[src/rtl/cpu_if_stage.sv]
// 6502 instruction fetch: byte-serial reads, opcode length decode, one assembled
// instruction per valid/ready handshake. Optional macro IF_ILLEGAL_TRAP_EN flags cc==11 opcodes.
module cpu_if_stage #(
  parameter logic [15:0] RESET_PC = 16'h0100
) (
  input  logic        clk,
  input  logic        rst_n,
  output logic [15:0] mem_addr,
  output logic        mem_rd,
  input  logic [7:0]  mem_rdata,
  output logic        inst_valid,
  input  logic        inst_ready,
  output logic [7:0]  inst_opcode,
  output logic [7:0]  inst_op1,
  output logic [7:0]  inst_op2,
  output logic [1:0]  inst_len,
  output logic [15:0] inst_pc,
  output logic        inst_illegal,
  input  logic        br_taken,
  input  logic [15:0] br_target
);

  typedef enum logic [1:0] {S_REQ, S_CAP, S_OUT} state_t;

  state_t      state;
  logic [15:0] fetch_pc;
  logic [15:0] pc_next;
  logic [15:0] pc_cap;
  logic [1:0]  idx;
  logic [1:0]  len;
  logic [1:0]  dec_len;
  logic [1:0]  cur_len;
  logic        more;
  logic [7:0]  byte0;
  logic [7:0]  byte1;

  function automatic logic [1:0] decode_len(input logic [7:0] op);
    logic [2:0] bbb;
    logic [1:0] cc;
    bbb = op[4:2];
    cc  = op[1:0];
`ifdef IF_ILLEGAL_TRAP_EN
    if (cc == 2'b11) return 2'd1;
`else
    // Undocumented cc==11 opcodes follow the ALU-group (cc==01) addressing modes.
    if (cc == 2'b11) cc = 2'b01;
`endif
    if (bbb == 3'd3 || bbb == 3'd7 || (cc == 2'b01 && bbb == 3'd6) || op == 8'h20)
      return 2'd3;
    if (op == 8'h00 || op == 8'h40 || op == 8'h60 ||
        (cc != 2'b01 && (bbb == 3'd2 || bbb == 3'd6)))
      return 2'd1;
    return 2'd2;
  endfunction

  assign pc_next = fetch_pc + 16'd1;
  assign dec_len = decode_len(mem_rdata);
  assign cur_len = (idx == 2'd0) ? dec_len : len;
  assign more    = ({1'b0, idx} + 3'd1) < {1'b0, cur_len};

`ifdef IF_ILLEGAL_TRAP_EN
  logic dec_ill;
  logic ill_cap;
  assign dec_ill = (mem_rdata[1:0] == 2'b11);
`else
  assign inst_illegal = 1'b0;
`endif

  // Control and output holding registers; mem_rd is raised on every entry to S_REQ.
  always_ff @(posedge clk) begin
    if (!rst_n) begin
      state       <= S_REQ;
      fetch_pc    <= RESET_PC;
      idx         <= 2'd0;
      len         <= 2'd0;
      mem_rd      <= 1'b0;
      mem_addr    <= 16'h0000;
      inst_valid  <= 1'b0;
      inst_opcode <= 8'h00;
      inst_op1    <= 8'h00;
      inst_op2    <= 8'h00;
      inst_len    <= 2'd0;
      inst_pc     <= 16'h0000;
`ifdef IF_ILLEGAL_TRAP_EN
      inst_illegal <= 1'b0;
`endif
    end else if (br_taken) begin
      state      <= S_REQ;
      fetch_pc   <= br_target;
      idx        <= 2'd0;
      mem_rd     <= 1'b1;
      mem_addr   <= br_target;
      inst_valid <= 1'b0;
    end else begin
      case (state)
        S_REQ: begin
          // Only the first cycle after reset arrives here without a read in flight.
          if (mem_rd) begin
            mem_rd <= 1'b0;
            state  <= S_CAP;
          end else begin
            mem_rd   <= 1'b1;
            mem_addr <= fetch_pc;
          end
        end
        S_CAP: begin
          fetch_pc <= pc_next;
          if (idx == 2'd0) len <= dec_len;
          if (more) begin
            idx      <= idx + 2'd1;
            state    <= S_REQ;
            mem_rd   <= 1'b1;
            mem_addr <= pc_next;
          end else begin
            state       <= S_OUT;
            inst_valid  <= 1'b1;
            inst_opcode <= (idx == 2'd0) ? mem_rdata : byte0;
            inst_op1    <= (idx == 2'd0) ? 8'h00 : ((idx == 2'd1) ? mem_rdata : byte1);
            inst_op2    <= (idx == 2'd2) ? mem_rdata : 8'h00;
            inst_len    <= cur_len;
            inst_pc     <= (idx == 2'd0) ? fetch_pc : pc_cap;
`ifdef IF_ILLEGAL_TRAP_EN
            inst_illegal <= (idx == 2'd0) ? dec_ill : ill_cap;
`endif
          end
        end
        S_OUT: begin
          if (inst_ready) begin
            inst_valid <= 1'b0;
            idx        <= 2'd0;
            state      <= S_REQ;
            mem_rd     <= 1'b1;
            mem_addr   <= fetch_pc;
          end
        end
        default: state <= S_REQ;
      endcase
    end
  end

  // Partial instruction bytes; stale contents are never presented, so no reset.
  always_ff @(posedge clk) begin
    if (!br_taken && state == S_CAP) begin
      case (idx)
        2'd0: begin
          byte0  <= mem_rdata;
          pc_cap <= fetch_pc;
`ifdef IF_ILLEGAL_TRAP_EN
          ill_cap <= dec_ill;
`endif
        end
        2'd1: byte1 <= mem_rdata;
        default: ;
      endcase
    end
  end

endmodule

[config.mk]
export PLATFORM = asap7
export DESIGN_NAME = cpu_if_stage
export DESIGN_NICKNAME = d
export VERILOG_FILES = /design/src/rtl/cpu_if_stage.sv
export SDC_FILE = /design/constraint.sdc
export NUM_CORES = 1
export LEC_CHECK = 0
export BUFFER_PORTS_ARGS = -buffer_cell BUFx2_ASAP7_75t_R
export CAP_MARGIN = 10
export CELL_PAD_IN_SITES_DETAIL_PLACEMENT = 2
export CELL_PAD_IN_SITES_GLOBAL_PLACEMENT = 2
export CORE_MARGIN = 1
export CORE_UTILIZATION = 38
export CORNER = WC
export CTS_BUF_LIST = BUFx8_ASAP7_75t_R BUFx16f_ASAP7_75t_R
export DETAILED_ROUTE_END_ITERATION = 8
export PLACE_DENSITY_LB_ADDON = 0.12
export SLEW_MARGIN = 20
export SYNTH_ARGS = -nofsm -noshare
export SYNTH_HDL_FRONTEND = slang
export SYNTH_SLANG_ARGS = --single-unit
export TNS_END_PERCENT = 100
[constraint.sdc]
# times in ps, capacitances in fF
create_clock -name clk -period 490 [get_ports clk]
set_clock_uncertainty 5 [all_clocks]
set_input_delay 0 -clock clk [delete_from_list [all_inputs] [get_ports clk]]
set_output_delay 0 -clock clk [all_outputs]
set_load 1 [all_outputs]
[asap7_excerpts/config.mk]
# From asap7/config.mk (excerpt)
# A value set with ?= is a default, which the design's own settings replace.
export DONT_USE_CELLS          = *x1p*_ASAP7* *xp*_ASAP7*
export DONT_USE_CELLS          += SDF* ICG*
export MIN_ROUTING_LAYER       ?= M2
export MIN_CLK_ROUTING_LAYER   ?= M4
export MAX_ROUTING_LAYER       ?= M7
[asap7_excerpts/tech.lef]
# From asap7/lef/asap7_tech_1x_201209.lef (excerpt)
LAYER M2
  TYPE ROUTING ;
  DIRECTION HORIZONTAL ;
  WIDTH 0.018 ;
  PITCH 0.045 0.036 ;
END M2
LAYER M3
  TYPE ROUTING ;
  DIRECTION VERTICAL ;
  PITCH 0.036 ;
  WIDTH 0.018 ;
END M3
LAYER M4
  TYPE ROUTING ;
  DIRECTION HORIZONTAL ;
  PITCH 0.048 ;
  WIDTH 0.024 ;
END M4
LAYER M5
  TYPE ROUTING ;
  DIRECTION VERTICAL ;
  PITCH 0.048 ;
  WIDTH 0.024 ;
END M5
LAYER M6
  TYPE ROUTING ;
  DIRECTION HORIZONTAL ;
  PITCH 0.064 ;
  WIDTH 0.032 ;
END M6
LAYER M7
  TYPE ROUTING ;
  DIRECTION VERTICAL ;
  PITCH 0.064 ;
  WIDTH 0.032 ;
  TYPE ROUTING ;
  DIRECTION VERTICAL ;
END M7
# From asap7/lef/asap7sc7p5t_28_R_1x_220121a.lef (excerpt)
SITE asap7sc7p5t
  CLASS CORE ;
  SIZE 0.054 BY 0.270 ;
END asap7sc7p5t
[asap7_excerpts/setRC.tcl]
# From asap7/setRC.tcl (excerpt)
# kohm/um and fF/um, for estimates until the routed wires are extracted.
set_layer_rc -layer M2 -resistance 4.62311E-02 -capacitance 1.84542E-01
set_layer_rc -layer M3 -resistance 3.63251E-02 -capacitance 1.53955E-01
set_layer_rc -layer M4 -resistance 2.03083E-02 -capacitance 1.89434E-01
set_layer_rc -layer M5 -resistance 1.93005E-02 -capacitance 1.71593E-01
set_layer_rc -layer M6 -resistance 1.18619E-02 -capacitance 1.76146E-01
set_layer_rc -layer M7 -resistance 1.25311E-02 -capacitance 1.47030E-01
set_wire_rc -signal -resistance 3.23151E-02 -capacitance 1.73323E-01
set_wire_rc -clock -resistance 5.13971E-02 -capacitance 1.44549E-01
[asap7_excerpts/cells.lib]
/* An excerpt, not the whole library; the values are those that the flow read. Cells: for some kinds
   of gate, the type with the most instances after synthesis of run 1. It also covers part of the
   worst setup path after layout of run 1. Some of that path's arcs have their delay table, with
   only the index points near the path's slews and loads. Where several tables fit an arc's edges,
   the slowest sets its delay; tables that set no delay on this path are left out. Units and nominal
   conditions, the same in each file, are given once. Everything else is left out. */
/* asap7/lib/NLDM/asap7sc7p5t_AO_RVT_SS_nldm_211120.lib.gz */
library (asap7sc7p5t_AO_RVT_SS_nldm_211120) {
  delay_model : table_lookup;
  capacitive_load_unit (1,ff);
  leakage_power_unit : "1pW";
  time_unit : "1ps";
  voltage_unit : "1V";
  input_threshold_pct_fall : 50;
  input_threshold_pct_rise : 50;
  nom_temperature : 100;
  nom_voltage : 0.63;
  output_threshold_pct_fall : 50;
  output_threshold_pct_rise : 50;
  slew_lower_threshold_pct_fall : 10;
  slew_lower_threshold_pct_rise : 10;
  slew_upper_threshold_pct_fall : 90;
  slew_upper_threshold_pct_rise : 90;
  operating_conditions (PVT_0P63V_100C) {
    process : 1;
    temperature : 100;
    voltage : 0.63;
  }
  lu_table_template (delay_template_7x7_x1) {
    variable_1 : input_net_transition;
    variable_2 : total_output_net_capacitance;
  }
  cell (AO21x2_ASAP7_75t_R) {
    area : 0.10206;
    pin (Y) {
      direction : output;
      function : "(A1 * A2) + (B)";
      timing () {
        related_pin : "B";
        timing_sense : positive_unate;
        timing_type : combinational;
        when : "(!A1 * A2)";
        cell_fall (delay_template_7x7_x1) {
          index_1 ("20, 40");
          index_2 ("2.88, 5.76");
          values ( \
            "47.4237, 56.1538", \
            "52.3515, 61.021" \
          );
        }
      }
    }
    pin (A1) {
      direction : input;
      capacitance : 0.514953;
      rise_capacitance : 0.514953;
      fall_capacitance : 0.508024;
    }
    pin (A2) {
      direction : input;
      capacitance : 0.529686;
      rise_capacitance : 0.529686;
      fall_capacitance : 0.529582;
    }
    pin (B) {
      direction : input;
      capacitance : 0.530288;
      rise_capacitance : 0.526534;
      fall_capacitance : 0.530288;
    }
  }
  cell (AO221x1_ASAP7_75t_R) {
    area : 0.1458;
    pin (Y) {
      direction : output;
      function : "(A1 * A2) + (B1 * B2) + (C)";
      timing () {
        related_pin : "B2";
        timing_sense : positive_unate;
        timing_type : combinational;
        when : "(A1 * !A2 * B1 * !C)";
        cell_fall (delay_template_7x7_x1) {
          index_1 ("20, 40, 80");
          index_2 ("0.72, 1.44");
          values ( \
            "45.54, 51.0851", \
            "51.1972, 56.6679", \
            "60.9836, 66.6007" \
          );
        }
      }
    }
    pin (A1) {
      direction : input;
      capacitance : 0.437155;
      rise_capacitance : 0.434319;
      fall_capacitance : 0.437155;
    }
    pin (A2) {
      direction : input;
      capacitance : 0.404668;
      rise_capacitance : 0.403759;
      fall_capacitance : 0.404668;
    }
    pin (B1) {
      direction : input;
      capacitance : 0.483656;
      rise_capacitance : 0.483545;
      fall_capacitance : 0.483656;
    }
    pin (B2) {
      direction : input;
      capacitance : 0.451061;
      rise_capacitance : 0.451061;
      fall_capacitance : 0.44697;
    }
    pin (C) {
      direction : input;
      capacitance : 0.447895;
      rise_capacitance : 0.443705;
      fall_capacitance : 0.447895;
    }
  }
  cell (AOI21x1_ASAP7_75t_R) {
    area : 0.11664;
    pin (Y) {
      direction : output;
      function : "(!A1 * !B) + (!A2 * !B)";
      timing () {
        related_pin : "A1";
        timing_sense : negative_unate;
        timing_type : combinational;
        cell_fall (delay_template_7x7_x1) {
          index_1 ("40, 80, 160, 320");
          index_2 ("1.44, 2.88");
          values ( \
            "25.3524, 32.6028", \
            "33.7085, 43.4918", \
            "44.8589, 58.2014", \
            "59.9585, 77.8291" \
          );
        }
      }
    }
    pin (A1) {
      direction : input;
      capacitance : 1.02945;
      rise_capacitance : 1.02081;
      fall_capacitance : 1.02945;
    }
    pin (A2) {
      direction : input;
      capacitance : 0.885352;
      rise_capacitance : 0.885352;
      fall_capacitance : 0.883103;
    }
    pin (B) {
      direction : input;
      capacitance : 1.06635;
      rise_capacitance : 1.06635;
      fall_capacitance : 1.06424;
    }
  }
}
/* asap7/lib/NLDM/asap7sc7p5t_INVBUF_RVT_SS_nldm_220122.lib.gz */
library (asap7sc7p5t_INVBUF_RVT_SS_nldm_211120) {
  lu_table_template (delay_template_7x7_x1) {
    variable_1 : input_net_transition;
    variable_2 : total_output_net_capacitance;
  }
  cell (BUFx2_ASAP7_75t_R) {
    area : 0.0729;
    leakage_power () {
      value : 1885.9;
    }
    pin (Y) {
      direction : output;
      function : "A";
    }
    pin (A) {
      direction : input;
      capacitance : 0.5065;
      rise_capacitance : 0.5065;
      fall_capacitance : 0.506375;
    }
  }
  cell (BUFx3_ASAP7_75t_R) {
    area : 0.08748;
    pin (Y) {
      direction : output;
      function : "A";
      timing () {
        related_pin : "A";
        timing_sense : positive_unate;
        timing_type : combinational;
        cell_fall (delay_template_7x7_x1) {
          index_1 ("20, 40, 80");
          index_2 ("5.76, 11.52, 23.04");
          values ( \
            "39.1304, 49.1311, 68.0859", \
            "46.0787, 56.0753, 74.8951", \
            "57.2445, 67.4644, 86.3942" \
          );
        }
      }
    }
    pin (A) {
      direction : input;
      capacitance : 0.587707;
      rise_capacitance : 0.587656;
      fall_capacitance : 0.587707;
    }
  }
  cell (INVx1_ASAP7_75t_R) {
    area : 0.04374;
    leakage_power () {
      value : 707.158;
    }
    pin (Y) {
      direction : output;
      function : "!A";
    }
    pin (A) {
      direction : input;
      capacitance : 0.578766;
      rise_capacitance : 0.578766;
      fall_capacitance : 0.578112;
    }
  }
}
/* asap7/lib/NLDM/asap7sc7p5t_OA_RVT_SS_nldm_211120.lib.gz */
library (asap7sc7p5t_OA_RVT_SS_nldm_211120) {
  lu_table_template (delay_template_7x7_x1) {
    variable_1 : input_net_transition;
    variable_2 : total_output_net_capacitance;
  }
  cell (OA211x2_ASAP7_75t_R) {
    area : 0.11664;
    pin (Y) {
      direction : output;
      function : "(A1 * B * C) + (A2 * B * C)";
      timing () {
        related_pin : "B";
        timing_sense : positive_unate;
        timing_type : combinational;
        when : "(A1 * A2 * C)";
        cell_fall (delay_template_7x7_x1) {
          index_1 ("5, 10, 20");
          index_2 ("1.44, 2.88, 5.76");
          values ( \
            "52.6754, 58.8834, 68.6641", \
            "54.3689, 60.5942, 70.3764", \
            "57.5715, 63.7942, 73.5612" \
          );
        }
      }
    }
    pin (A1) {
      direction : input;
      capacitance : 0.452518;
      rise_capacitance : 0.450054;
      fall_capacitance : 0.452518;
    }
    pin (A2) {
      direction : input;
      capacitance : 0.481403;
      rise_capacitance : 0.481403;
      fall_capacitance : 0.480953;
    }
    pin (B) {
      direction : input;
      capacitance : 0.364942;
      rise_capacitance : 0.364942;
      fall_capacitance : 0.359935;
    }
    pin (C) {
      direction : input;
      capacitance : 0.375156;
      rise_capacitance : 0.375156;
      fall_capacitance : 0.368269;
    }
  }
}
/* asap7/lib/NLDM/asap7sc7p5t_SEQ_RVT_SS_nldm_220123.lib */
library (asap7sc7p5t_SEQ_RVT_SS_nldm_220123) {
  lu_table_template (delay_template_7x7) {
    variable_1 : input_net_transition;
    variable_2 : total_output_net_capacitance;
  }
  cell (DFFHQNx1_ASAP7_75t_R) {
    area : 0.2916;
    leakage_power () {
      value : 3148.24;
    }
    pin (QN) {
      direction : output;
      function : "IQN";
      timing () {
        related_pin : "CLK";
        timing_sense : non_unate;
        timing_type : rising_edge;
        cell_rise (delay_template_7x7) {
          index_1 ("10, 20");
          index_2 ("1.44, 2.88, 5.76");
          values ( \
            "78.3365, 90.8545, 111.962", \
            "82.0118, 94.5251, 115.641" \
          );
        }
      }
    }
    pin (CLK) {
      direction : input;
      capacitance : 0.446638;
      rise_capacitance : 0.446567;
      fall_capacitance : 0.446638;
    }
    pin (D) {
      direction : input;
      capacitance : 0.524726;
      rise_capacitance : 0.524726;
      fall_capacitance : 0.518657;
    }
    ff (IQN,IQNN) {
      clocked_on : "CLK";
      next_state : "!D";
    }
  }
}
/* asap7/lib/NLDM/asap7sc7p5t_SIMPLE_RVT_SS_nldm_211120.lib.gz */
library (asap7sc7p5t_SIMPLE_RVT_SS_nldm_211120) {
  lu_table_template (delay_template_7x7_x1) {
    variable_1 : input_net_transition;
    variable_2 : total_output_net_capacitance;
  }
  cell (OR4x1_ASAP7_75t_R) {
    area : 0.10206;
    pin (Y) {
      direction : output;
      function : "(A) + (B) + (C) + (D)";
      timing () {
        related_pin : "D";
        timing_sense : positive_unate;
        timing_type : combinational;
        cell_fall (delay_template_7x7_x1) {
          index_1 ("40, 80, 160");
          index_2 ("1.44, 2.88");
          values ( \
            "69.2171, 79.3043", \
            "74.7798, 84.9038", \
            "81.9544, 92.5313" \
          );
        }
      }
    }
    pin (A) {
      direction : input;
      capacitance : 0.553988;
      rise_capacitance : 0.553988;
      fall_capacitance : 0.55117;
    }
    pin (B) {
      direction : input;
      capacitance : 0.50988;
      rise_capacitance : 0.503481;
      fall_capacitance : 0.50988;
    }
    pin (C) {
      direction : input;
      capacitance : 0.505853;
      rise_capacitance : 0.497947;
      fall_capacitance : 0.505853;
    }
    pin (D) {
      direction : input;
      capacitance : 0.524946;
      rise_capacitance : 0.515291;
      fall_capacitance : 0.524946;
    }
  }
}
Yosys cells after proc, flatten, opt, wreduce, memory -nomap -nowiden
Index checks and enable logic that the tools add are counted.
{"block": "totals", "reg_bits": 114, "latchBits": 0, "ramBits": 0, "mem_bits_ro": 0, "input_bits": 28, "word_cells": 103, "n_memories": 0}
{"block": "classes", "add_sub_neg": 3, "mul": 0, "div_mod_pow": 0, "order_cmp": 1, "n_eq_ne": 21, "n_shift": 0, "muxes": 35, "n_bitwise": 3, "n_reduce_logical": 25}
{"cell": "$mux 16", "count": 7}
{"cell": "$pmux 16 s3", "count": 1}
{"cell": "$mux 8", "count": 4}
{"cell": "$mux 2", "count": 10}
{"cell": "$add 16x1->16 const B", "count": 1}
{"cell": "$eq 8x7->1 const B", "count": 2}
{"cell": "$reduce_and 3->1", "count": 4}
{"cell": "$mux 1", "count": 9}
{"cell": "$ne 3x3->1 const B", "count": 3}
{"cell": "$eq 8x6->1 const B", "count": 1}
{"cell": "$logic_not 8->1", "count": 1}
{"cell": "$ne 2x2->1 const B", "count": 4}
{"cell": "$logic_or 1x1->1", "count": 7}
{"cell": "$eq 2x1->1 const B", "count": 3}
{"cell": "$eq 2x2->1 const B", "count": 3}
{"cell": "$eq 3x2->1 const B", "count": 2}
{"cell": "$eq 3x3->1 const B", "count": 2}
{"cell": "$pmux 2 s3", "count": 1}
{"cell": "$logic_not 2->1", "count": 2}
{"cell": "$pmux 2 s2", "count": 1}
{"cell": "$reduce_and 2->1", "count": 2}
{"cell": "$reduce_and 4->1", "count": 1}
{"cell": "$reduce_bool 2->1", "count": 2}
{"cell": "$reduce_bool 4->1", "count": 1}
{"cell": "10 further kinds", "count": 14}

Depth between registers and ports, before layout
Gate-level depths: netlist of run 1.
{"block": "logic_depth", "depth_word": 15, "depth_mapped": 9, "mapped_depth_nobuf": 5}

Least setup slack after synthesis of run 1
Ideal clock, no wire load.
{"block": "synth_path", "kind": "register -> register", "from": "register state[0]", "to": "register inst_op1[5]", "setup_time_ps": 27.6, "arrival_time_ps": 430.0, "path_slack_ps": 27.4, "path_stages_with_launch": 10, "path_buffers": 4, "period_less_slack_ps": 462.6, "path_cell_list": "DFFHQNx1 > BUFx4f > INVx2 > NAND2x1 > OR3x1 > BUFx3 > NAND2x1 > BUFx2 > OA211x2 > BUFx2"}
{"block": "synth_via", "elab_chain_cells": 2}
{"item": "start, declared", "line_no": "25", "text": "state_t state;"}
{"item": "start signal, assigned", "line_no": "72", "text": "state <= S_REQ;"}
{"item": "start signal, assigned", "line_no": "88", "text": "state <= S_REQ;"}
{"item": "start signal, assigned", "line_no": "100", "text": "state <= S_CAP;"}
{"item": "$eq 2x1->1", "line_no": "95", "text": "case (state)"}
{"item": "$reduce_and 3->1 (no line)"}
{"item": "end signal, assigned", "line_no": "118", "text": "inst_op1 <= (idx == 2'd0) ? 8'h00 : ((idx == 2'd1) ? mem_rdata : byte1);"}
{"item": "end, declared", "line_no": "14", "text": "output logic [7:0] inst_op1,"}
Every way passes these cells.
A chain may end at the register's enable or synchronous reset.

Final worst setup path of run 1
{"block": "layout_path", "from": "register idx[0]", "to": "register inst_opcode[3]"}
{"block": "layout_via", "elab_chain_cells": 5}
{"item": "start, declared", "line_no": "29", "text": "logic [1:0] idx;"}
{"item": "start signal, assigned", "line_no": "110", "text": "idx <= idx + 2'd1;"}
{"item": "parallel branches: the longest is 5 deep, another holds $add 2x1->3"}
{"item": "end signal, assigned", "line_no": "117", "text": "inst_opcode <= (idx == 2'd0) ? mem_rdata : byte0;"}
{"item": "end, declared", "line_no": "13", "text": "output logic [7:0] inst_opcode,"}
Parallel ways; which one is timed is not known.

Use of the excerpt's cells after synthesis of run 1
{"cell_type": "DFFHQNx1", "count": 114, "area_um2": 33.242}
{"cell_type": "INVx1", "count": 96, "area_um2": 4.199}
{"cell_type": "BUFx2", "count": 87, "area_um2": 6.342}
{"cell_type": "OA211x2", "count": 55, "area_um2": 6.415}
{"cell_type": "AO221x1", "count": 26, "area_um2": 3.791}
{"cell_type": "AOI21x1", "count": 16, "area_um2": 1.866}
{"cell_type": "OR4x1", "count": 15, "area_um2": 1.531}
{"cell_type": "BUFx3", "count": 13, "area_um2": 1.137}
{"cell_type": "AO21x2", "count": 1, "area_um2": 0.102}
{"cell_type": "types not in the excerpt (25)", "count": 261, "area_um2": 28.169}
{"cell_type": "total", "count": 684, "area_um2": 86.795}

Worst setup path after layout of run 1, arc by arc
Loads are pin plus wire capacitance. Wire resistance can move a delay away from a plain table lookup.
{"block": "layout_path_start", "kind": "register -> register", "launch_clk_at_ps": 110.4}
{"cell_type": "DFFHQNx1", "arc": "CLK to QN", "edges": "rise to rise", "input_wire_delay_ps": 0.0, "in_slew_ps": 16.9, "fanout": 6, "load_fF": 5.07, "arc_delay_ps": 109.1}
{"cell_type": "AOI21x1", "arc": "A1 to Y", "edges": "rise to fall", "input_wire_delay_ps": 0.6, "in_slew_ps": 91.3, "fanout": 2, "load_fF": 2.02, "arc_delay_ps": 39.3}
{"cell_type": "OR4x1", "arc": "D to Y", "edges": "fall to fall", "input_wire_delay_ps": 0.4, "in_slew_ps": 44.2, "fanout": 2, "load_fF": 1.90, "arc_delay_ps": 72.9}
{"cell_type": "AO21x2", "arc": "B to Y", "edges": "fall to fall", "input_wire_delay_ps": 0.2, "in_slew_ps": 35.9, "fanout": 3, "load_fF": 3.15, "arc_delay_ps": 52.0}
{"cell_type": "BUFx3", "arc": "A to Y", "edges": "fall to fall", "input_wire_delay_ps": 0.3, "in_slew_ps": 26.8, "fanout": 25, "load_fF": 17.25, "arc_delay_ps": 59.4}
{"cell_type": "AO221x1", "arc": "B2 to Y", "edges": "fall to fall", "input_wire_delay_ps": 2.0, "in_slew_ps": 69.0, "fanout": 1, "load_fF": 0.64, "arc_delay_ps": 57.7}
{"cell_type": "OA211x2", "arc": "B to Y", "edges": "fall to fall", "input_wire_delay_ps": 0.1, "in_slew_ps": 19.6, "fanout": 1, "load_fF": 0.62, "arc_delay_ps": 53.9}
{"block": "layout_path_end", "arrival_time_ps": 558.2, "t_required_ps": 583.9, "path_slack_ps": 25.6}

==> results of run 1 <==
[stage by stage]
| stage | total power [uW] | hold slack, ps | cells |
|---|---|---|---|
| after floorplan | 320 | 3.46 | 684 |
| after global placement | 332 | 36.6 | 810 |
| after detailed placement | 333 | 38.9 | 810 |
| after CTS | 667 | 0.255 | 910 |
| after global routing | 680 | 0.989 | 910 |
| final | 664 | 3.96 | 910 |
[power by group]
part	leakage (uW)	internal [uW]	switching [uW]
logic	0.940	40.1	33.7
clock network	0.146	219	107
registers	0.313	248	14.6
total	1.40	507	155
[worst paths after layout]
kind / from / end / cells after the start
hold reg to reg: pc_cap[8] / pc_cap[8] / 1
setup / recovery: idx[0] / inst_opcode[3] / 6
hold / removal: br_target[6] / fetch_pc[6] / 5
setup reg to reg: idx[0] / inst_opcode[3] / 6
[worst register-to-register path: cells and delay by family (launching register included)]
family | cells | stage delay (ps)
AO/OA/AOI/OAI | 4 | 206
buffers and inverters | 1 | 60
flip-flops | 1 | 109
AND/OR/NAND/NOR | 1 | 73
[flip-flops by register name (all words and copies together) (netlist names)]
signal,count
fetch_pc,16
inst_pc,16
mem_addr,16
pc_cap,16
byte0,8
byte1,8
inst_op1,8
inst_op2,8
inst_opcode,8
idx,2
inst_len,2
len,2
state,2
inst_valid,1
mem_rd,1
[placed cells by master, fill, tap and decap left out, drive strengths merged]
master / n
DFFHQN: 114
NOR3: 3
OA211: 55
AND2: 27
AOI211: 7
NOR2: 44
AO32: 2
AO21: 32
AOI21: 16
OR5: 4
AND5: 2
TIELO: 1
INV: 109
AO31: 16
AO221: 26
NAND2: 15
OR4: 16
AND4: 14
OA21: 18
OA31: 3
OR3: 9
AND3: 32
OAI21: 9
AO22: 9
XNOR2: 3
OR2: 3
XOR2: 1
BUF: 210
[kinds of logic (layout without fill, tap and decap cells)]
family / after synthesis / in the layout / synth area share (%)
other: 1 / 1 / 0.0504
buffers and inverters: 203 / 319 / 14.3
AOI/OAI and AO/OA: 193 / 193 / 28.6
DFF: 114 / 114 / 38.3
and+or+nand+nor: 169 / 169 / 18.0
xor gates and xnor gates: 4 / 4 / 0.739
[what timing repair did]
action | 4_1_cts | 5_1_grt
hold buffers | 68 | 0
hold endpoints to repair | 65 | 0
gates resized for setup | 0 | 1
endpoints found under the setup margin | 0 | 4
[area by class of cell]
cell class	count	area [sq um]
Multi-Input combinational cell	366	41.1
Timing Repair Buffer	189	14.2
Inverter	98	4.32
Clock buffer	21	6.30
Tie cell	1	0.0437
Tap cell	110	3.21
Clock inverter	11	0.671
Fill cell	1479	121
Sequential cell	114	33.2
[per-layer routing]
metal,share of wire (%),up-vias,track usage [%]
M6,0,0,0
M7,0,-,0
M1,-,2525,-
M3,47,275,17.1
M5,2.4,0,2.41
M2,44,3651,22.1
M4,6.5,61,2.22
==> results.md, run 1 <==
- Status: completed
- Slowest stage delay, CP: 109 ps
- Final setup viols: 0
- CTS Buf Count: 17
- Setup crit start kind: flop
- #FFs+latches synth: 114
- Clock Path Buffers: 2
- Area of the die: 293 sq um
- Drt via density: 7.16
- Share of layout cells above drive strength 1: 43.5%
- M3 wire length: 1.01 mm
- Setup repair bufs after CTS: 0
- M4 wire length: 141 um
- Crit-path max FO: 25
- Utilization after layout: 46.1%
- Setup TNS: 0 ps
- Boundary Pins: 89
- Ys async rst share: 0%
- Max Cap Viol: 0
- Pre-CTS setup slack: 33.2 ps
- Fmax: 2.15 GHz
- Root Buffer: BUFx8
- Vias in the first global route: 6250
- First-iteration detailed-routing DRC count: 187
- RSZ-0062 raised after global routing: no
- Worst-margin pin slew: 201 ps
- Die Ht: 17.1 um
- Synth area leaders: DFFHQNx1 (38%), OA211x2 (7.4%), BUFx2 (7.3%)
- Slew Limit Fails: 0
- CP required: 584 ps
- N_diodes: 0
- Final ANT Viol Nets: 0
- Final Hold Vio Count: 0
- Placer congestion estimate: 0.542
- Register area share after synthesis: 38.3%
- Clock Pin Slew Worst Setup and Hold Paths: 17 ps
- Post-detail-place hpwl: 1.44 mm
- Rows: 55
- Most frequent cell after synthesis: DFFHQNx1
- Vias: 6512
- Pin count of the biggest net entering global routing: 35
- GRT Overall Usage: 8.98%
- Slowest cell on crit path: DFFHQNx1
- Starting Density: 38.8%
- Post-synth top area share: 38.3%
- Nets: 815
- LEAKAGE: 1.40 uW
- Core Footprint: 224 sq um
- Cell Area, Synth: 86.8 sq um
- DP Area: 91.2 sq um
- Crit path buf inv count: 1
- Period utilization: 94.8%
- Largest delay contributor family on the critical path: compound AO/OA/AOI/OAI gates
- WS Path Type: reg2reg
- Final instance area: 103 sq um
- CTS tree: done
- YS warnings: 1
- Post-route minimum period: 464 ps
- Worst VDD drop: 2870 uV
- WL M2: 949 um
- Post-route worst setup slack: 25.6 ps
- Cell area power density: 6440 nW/um^2
- Residual DRC: 0
- Total grt overflow: 0
- Worst hold path class: in2reg
- Clock sink total: 114
- Syn Inst Count: 684
- Synth Net Count: 712
- Clk Latency, worst-skew pair: 111 ps
- # H-tree levels: 4
- Synth cell count leaders: DFFHQNx1 (114), INVx1 (96), BUFx2 (87)
- Max_slew headroom: 37.2%
- PortBufs: 87
- Cell variety after synth: 34
- First-pass GRT wire length: 3.37 mm
- CP Cell Sequence: AOI21x1 > OR4x1 > AO21x2 > BUFx3 > AO221x1 > OA211x2
- Crit end category: flop
- Ys flop type: DFFHQNx1
- Internal reg-to-reg setup slack: 26 ps
- Die X: 17.1 um
- Routed length per instance: 2.37 um
- Final WL: 2.16 mm
- P&R area growth vs syn: 18.8%
- First-pass DRT Iterations: 4
- Mean Syn Cell Area: 0.127 sq um
- Yosys top cell by area: DFFHQNx1
- Arr. time, crit path: 558 ps
(Power assumes the default switching activity.)
==> run 2, diff against run 1 <==
--- a/config.mk
+++ b/config.mk
@@ -5,16 +5,17 @@
 export SDC_FILE = /design/constraint.sdc
 export NUM_CORES = 1
 export LEC_CHECK = 0
-export BUFFER_PORTS_ARGS = -buffer_cell BUFx2_ASAP7_75t_R
 export CAP_MARGIN = 10
 export CELL_PAD_IN_SITES_DETAIL_PLACEMENT = 2
 export CELL_PAD_IN_SITES_GLOBAL_PLACEMENT = 2
 export CORE_MARGIN = 1
-export CORE_UTILIZATION = 38
+export CORE_UTILIZATION = 41
 export CORNER = WC
 export CTS_BUF_LIST = BUFx8_ASAP7_75t_R BUFx16f_ASAP7_75t_R
 export DETAILED_ROUTE_END_ITERATION = 8
+export DONT_BUFFER_PORTS = 1
 export PLACE_DENSITY_LB_ADDON = 0.12
+export SETUP_SLACK_MARGIN = 50.0
 export SLEW_MARGIN = 20
 export SYNTH_ARGS = -nofsm -noshare
 export SYNTH_HDL_FRONTEND = slang
==> results.md, run 2 (synthesized netlist as in run 1, its figures left out) <==
- Status: finished with violations
- Failing checks: negative hold slack
- Hold Slack: -102 ps (-106 ps)
- FF-to-FF path depth: 9 (+3)
- CP required: 586 ps (+2 ps)
- Gate power share: 10.0% (-1.3 points)
- Max_slew headroom: 53.0% (+16 points)
- Core Footprint: 207 sq um (-7.4%)
- Leading cell type in the layout, fill and taps excluded: DFFHQNx1
- Period utilization: 90.4% (-4.4 points)
- Setup TNS: 0 ps (unchanged)
- Worst-margin pin slew: 151 ps (-50.3 ps)
- LEAKAGE: 1.36 uW (-2.7%)
- Routed length per instance: 2.72 um (+15%)
- Hold path depth: 1 (-4)
- Clock sink total: 114 (unchanged)
- Sequential cell area: 33.2 sq um (unchanged)
- Most frequent cells in the layout: DFFHQNx1 (114), BUFx2 (104), INVx1 (97)
- First-pass DRT Iterations: 4 (unchanged)
- Post-detail-place hpwl: 1.37 mm (-4.6%)
- WS Path Type: reg2reg
- Clock Pin Slew Worst Setup and Hold Paths: 18 ps (about the same)
- Worst hold path class: in2reg
- CTS Buf Count: 17 (unchanged)
- Post-route worst setup slack: 47.2 ps (+21.6 ps)
- PortBufs: 0 (-100%)
- Final ANT Viol Nets: 0 (unchanged)
- Clock power share: 51.4% (+2.2 points)
- NetSw: 159 uW (+2.2%)
- Placer congestion estimate: 0.554 (+2.2%)
- Tot Pwr: 681 uW (+2.5%)
- Die Ht: 16.5 um (-3.3%)
- Worst VDD drop: 2660 uV (-7.4%)
- Vias in the first global route: 6075 (-2.8%)
- Final setup viols: 0 (unchanged)
- First-pass GRT wire length: 3.42 mm (+1.5%)
- GRT Overall Usage: 9.79% (+0.81 points)
- First-iteration detailed-routing DRC count: 224 (+20%)
- Crit end category: flop
- Pre-CTS setup slack: 26.0 ps (-7.20 ps)
- Multi-input logic area: 41.3 sq um (+0.53%)
- Boundary Pins: 89 (unchanged)
- Arr. time, crit path: 539 ps (-20 ps)
- Setup crit start kind: flop
- Max Cap Viol: 0 (unchanged)
- Final WL: 2.30 mm (+6.8%)
- Slew Limit Fails: 0 (unchanged)
- CTS tree: done
- P&R area growth vs syn: 15.6%
- Layout fillers: 1331 (-10%)
- Fmax: 2.26 GHz (+4.9%)
- Share of layout cells above drive strength 1: 40.0% (-3.5 points)
- Pin count of the biggest net entering global routing: 71 (+100%)
- Sw Ratio: 23.3% (-0.078 points)
- Sequential power share: 38.6% (-1.0 points)
- Die X: 16.5 um (-3.3%)
- # H-tree levels: 4 (unchanged)
- Root Buffer: BUFx8
- Crit-path max FO: 6 (-76%)
- Area of the die: 274 sq um (-6.5%)
- Clk Latency, worst-skew pair: 112 ps (about the same)
- Total grt overflow: 0 (unchanged)
- Nets: 755 (-7.4%)
- Residual DRC: 0 (unchanged)
- Post-route minimum period: 443 ps (-21.6 ps)
- Drt via density: 7.61 (+6.4%)
- Rows: 53 (-3.6%)
- Starting Density: 41.9% (+3.1 points)
- RSZ-0062 raised after global routing: yes
- N_diodes: 0 (unchanged)
- Clock Path Buffers: 2 (unchanged)
- Internal cell power: 520 uW (+2.6%)
- Vias: 6440 (-1.1%)
- Cell area power density: 6780 nW/um^2 (+5.4%)
- Final Hold Vio Count: 66 (+66)
==> run 2: cell types whose count changed in the layout (fill, tap and decap cells not counted), sizes merged <==
| cell | previous run | this run |
|---|---|---|
| BUF | 210 | 151 |
| INV | 109 | 108 |
==> run 2: power groups by stage <==
stage / Clock, uW / Sequential, uW / Combinational [uW]
floorplan: 0 / 267 / 52.9
global placement: 0 / 268 / 52.0
detailed placement: 0 / 268 / 52.7
CTS: 352 / 263 / 65.6
global route: 361 / 264 / 71.4
finish: 350 / 263 / 68.0
==> run 2: through the flow <==
step | area, sq um | hold WS, ps | util [%] | instances
final | 100 | -102 | 48.5 | 846
after global routing | 100 | -109 | 48.5 | 846
after CTS | 98.6 | -106 | 47.6 | 830
after detailed placement | 84.3 | -5.62 | 40.7 | 711
after global placement | 84.3 | -4.04 | 40.7 | 711
after floorplan | 87.0 | 3.46 | - | 684
==> run 2: per-layer routing <==
layer  global-route usage (%)  wire length, um
M5                       2.74               67
M3                       18.4             1080
M7                          0                0
M4                       2.91              189
M6                          0                0
M2                       23.8              968
==> run 2: area by class of cell <==
class / count / area share, %
sequential: 114 / 33.1
clock inverter: 10 / 0.741
inverter: 98 / 4.31
tie: 1 / 0.0436
clock buffer: 22 / 6.74
timing repair buffer: 129 / 10.8
tap: 106 / 3.08
multi-input combinational: 366 / 41.2
==> run 2: repair_timing <==
item / CTS / global route
pin swaps: 1 / 10
gates resized for setup: 8 / 19
hold buffers: 78 / 1
setup buffers: 9 / 14
cloned: 0 / 1
endpoints found under the hold margin: 98 / 67
endpoints found under the setup margin: 45 / 61
==> run 2: worst paths after layout <==
| kind | startpoint | to | slack (ps) |
|---|---|---|---|
| worst min-delay path | rst_n | inst_op2[5] | -102 |
| worst max-delay path | fetch_pc[0] | fetch_pc[1] | 47 |
| worst min register to register | pc_cap[4] | pc_cap[4] | 76 |
| worst max register to register | fetch_pc[0] | fetch_pc[1] | 47 |
==> run 2: critical path, stage by stage (launching register included) <==
cell	delay, ps
DFFHQNx1	109
OR2x2	60
BUFx3	31
OR3x1	47
AO31x2	34
AND2x2	30
BUFx2	28
BUFx2	27
BUFx2	29
BUFx2	29
==> run 3, diff against run 2 <==
--- a/config.mk
+++ b/config.mk
@@ -5,15 +5,15 @@
 export SDC_FILE = /design/constraint.sdc
 export NUM_CORES = 1
 export LEC_CHECK = 0
+export BUFFER_PORTS_ARGS = -buffer_cell BUFx2_ASAP7_75t_R
 export CAP_MARGIN = 10
 export CELL_PAD_IN_SITES_DETAIL_PLACEMENT = 2
 export CELL_PAD_IN_SITES_GLOBAL_PLACEMENT = 2
 export CORE_MARGIN = 1
-export CORE_UTILIZATION = 41
+export CORE_UTILIZATION = 38
 export CORNER = WC
 export CTS_BUF_LIST = BUFx8_ASAP7_75t_R BUFx16f_ASAP7_75t_R
 export DETAILED_ROUTE_END_ITERATION = 8
-export DONT_BUFFER_PORTS = 1
 export PLACE_DENSITY_LB_ADDON = 0.12
 export SETUP_SLACK_MARGIN = 50.0
 export SLEW_MARGIN = 20
==> results.md, run 3 (synthesized netlist as in run 1, its figures left out) <==
- Status: finished with violations
- Failing checks: negative hold slack
- Max Cap Viol: 0 (unchanged)
- Arr. time, crit path: 535 ps (-4 ps)
- WS Path Type: reg2reg
- Fmax: 2.26 GHz (about the same)
- Clock sink total: 114 (unchanged)
- Slowest stage delay, CP: 101 ps (-8 ps)
- PortBufs: 87 (+87)
- Clk Latency, worst-skew pair: 110 ps (-2 ps)
- Post-route minimum period: 443 ps (+0.429 ps)
- Die X: 17.1 um (+3.4%)
- CTS tree: done
- Pin count of the biggest net entering global routing: 45 (-37%)
- Clock Pin Slew Worst Setup and Hold Paths: 17 ps (about the same)
- Vias in the first global route: 6336 (+4.3%)
- Die Ht: 17.1 um (+3.4%)
- WL M2: 990 um (+2.3%)
- Final Hold Vio Count: 1 (-98%)
- Worst-margin pin slew: 222 ps (+71.6 ps)
- Final ANT Viol Nets: 0 (unchanged)
- Final WL: 2.21 mm (-3.9%)
- Root Buffer: BUFx8
- P&R area growth vs syn: 22.3%
- Slowest cell on crit path: DFFHQNx1
- Residual DRC: 0 (unchanged)
- GRT Overall Usage: 8.98% (-0.81 points)
- RSZ-0062 raised after global routing: yes
- Crit-path max FO: 32 (+26)
- Drt via density: 7.21 (-5.3%)
- # H-tree levels: 4 (unchanged)
- Largest delay contributor family on the critical path: compound AO/OA/AOI/OAI gates
- Period utilization: 90.5% (about the same)
- Area of the die: 293 sq um (+6.9%)
- First-pass DRT Iterations: 4 (unchanged)
- DP Area: 91.1 sq um (+8.0%)
- Worst hold path class: in2reg
- Crit end category: flop
- Core Footprint: 224 sq um (+8.0%)
- Total grt overflow: 0 (unchanged)
- CP required: 581 ps (-4 ps)
- Routed length per instance: 2.40 um (-12%)
- Nets: 828 (+9.7%)
- Post-detail-place hpwl: 1.40 mm (+2.3%)
- Starting Density: 38.8% (-3.1 points)
- Slew Limit Fails: 0 (unchanged)
- N_diodes: 0 (unchanged)
- M4 wire length: 145 um (-23%)
- Setup crit start kind: flop
- First-pass GRT wire length: 3.41 mm (-0.38%)
- Worst VDD drop: 2850 uV (+7.2%)
- Clock Path Buffers: 2 (unchanged)
- Setup TNS: 0 ps (unchanged)
- LEAKAGE: 1.50 uW (+10%)
- CTS Buf Count: 17 (unchanged)
- Hold Slack: -0.513 ps (+102 ps)
- Share of layout cells above drive strength 1: 45.3% (+5.3 points)
- M3 wire length: 1.02 mm (-5.1%)
- Final instance area: 106 sq um (+5.8%)
- Placer congestion estimate: 0.528 (-4.6%)
- First-iteration detailed-routing DRC count: 239 (+6.7%)
- Most frequent cells in the layout: BUFx2 (176), DFFHQNx1 (114), INVx1 (97)
- Vias: 6655 (+3.3%)
- Final setup viols: 0 (unchanged)
- Crit path buf inv count: 2 (-3)
- CP Cell Sequence: BUFx3 > OA21x2 > OR3x2 > BUFx12f > AO221x1 > OA211x2
- Rows: 55 (+3.8%)
- Cell area power density: 6420 nW/um^2 (-5.3%)
- Boundary Pins: 89 (unchanged)
- Max_slew headroom: 30.6% (-22 points)
- Leading cell type in the layout, fill and taps excluded: BUFx2
[run 3: changes by cell type in the layout (fill, tap and decap cells not counted), sizes merged]
cell,delta
INV,-3
NAND2,+1
BUF,+75
[run 3: area by class of cell]
class                      count  area, sq um
clock inverter                 7        0.467
inverter                      98         4.33
sequential                   114         33.2
clock buffer                  25         7.00
tie                            1       0.0437
tap                          110         3.21
multi-input combinational    367         41.5
timing repair buffer         201         16.3
fill                        1454          118
[run 3: where the power goes]
| part | internal, uW | leakage, uW | switching [uW] |
|---|---|---|---|
| sequential | 248 | 0.313 | 14.6 |
| combinational | 38.9 | 1.03 | 33.5 |
| clock | 239 | 0.157 | 106 |
| total | 526 | 1.50 | 154 |
[run 3: final timing paths]
| check | endpoint | cells after the start | slack (ps) | startpoint |
|---|---|---|---|---|
| max | inst_pc[8] | 6 | 47 | idx[0] |
| min | state[0] | 2 | -0.5 | rst_n |
| max reg2reg | inst_pc[8] | 6 | 47 | idx[0] |
| min reg2reg | pc_cap[14] | 1 | 76 | pc_cap[14] |
[run 3: per-stage QoR]
step / hold WS, ps / util [%] / setup WS, ps / cells / total power [uW]
after floorplan: 3.46 / - / 40.7 / 684 / 320
after global placement: 35.2 / 40.7 / 28.8 / 810 / 332
after detailed placement: 35.8 / 40.7 / 24.3 / 810 / 333
after CTS: 1.41 / 46.9 / 42.8 / 913 / 685
after global routing: 2.03 / 47.4 / 35.9 / 923 / 699
final: -0.513 / 47.4 / 46.8 / 923 / 682
[run 3: metal layers]
layer | vias up | global-route usage (%) | share of wire (%)
M1 | 2552 | - | -
M2 | 3734 | 22.4 | 45
M3 | 303 | 17.0 | 46
M4 | 64 | 2.07 | 6.6
M5 | 2 | 2.39 | 2.3
M6 | 0 | 0 | 0
M7 | - | 0 | 0
[run 3: repair_timing]
action / CTS / global route
resized for setup: 20 / 9
setup buffers: 9 / 9
cloned: 2 / 1
endpoints found under the setup margin: 57 / 60
pin swaps: 4 / 1
hold endpoints to repair: 62 / 0
hold buffers: 60 / 0
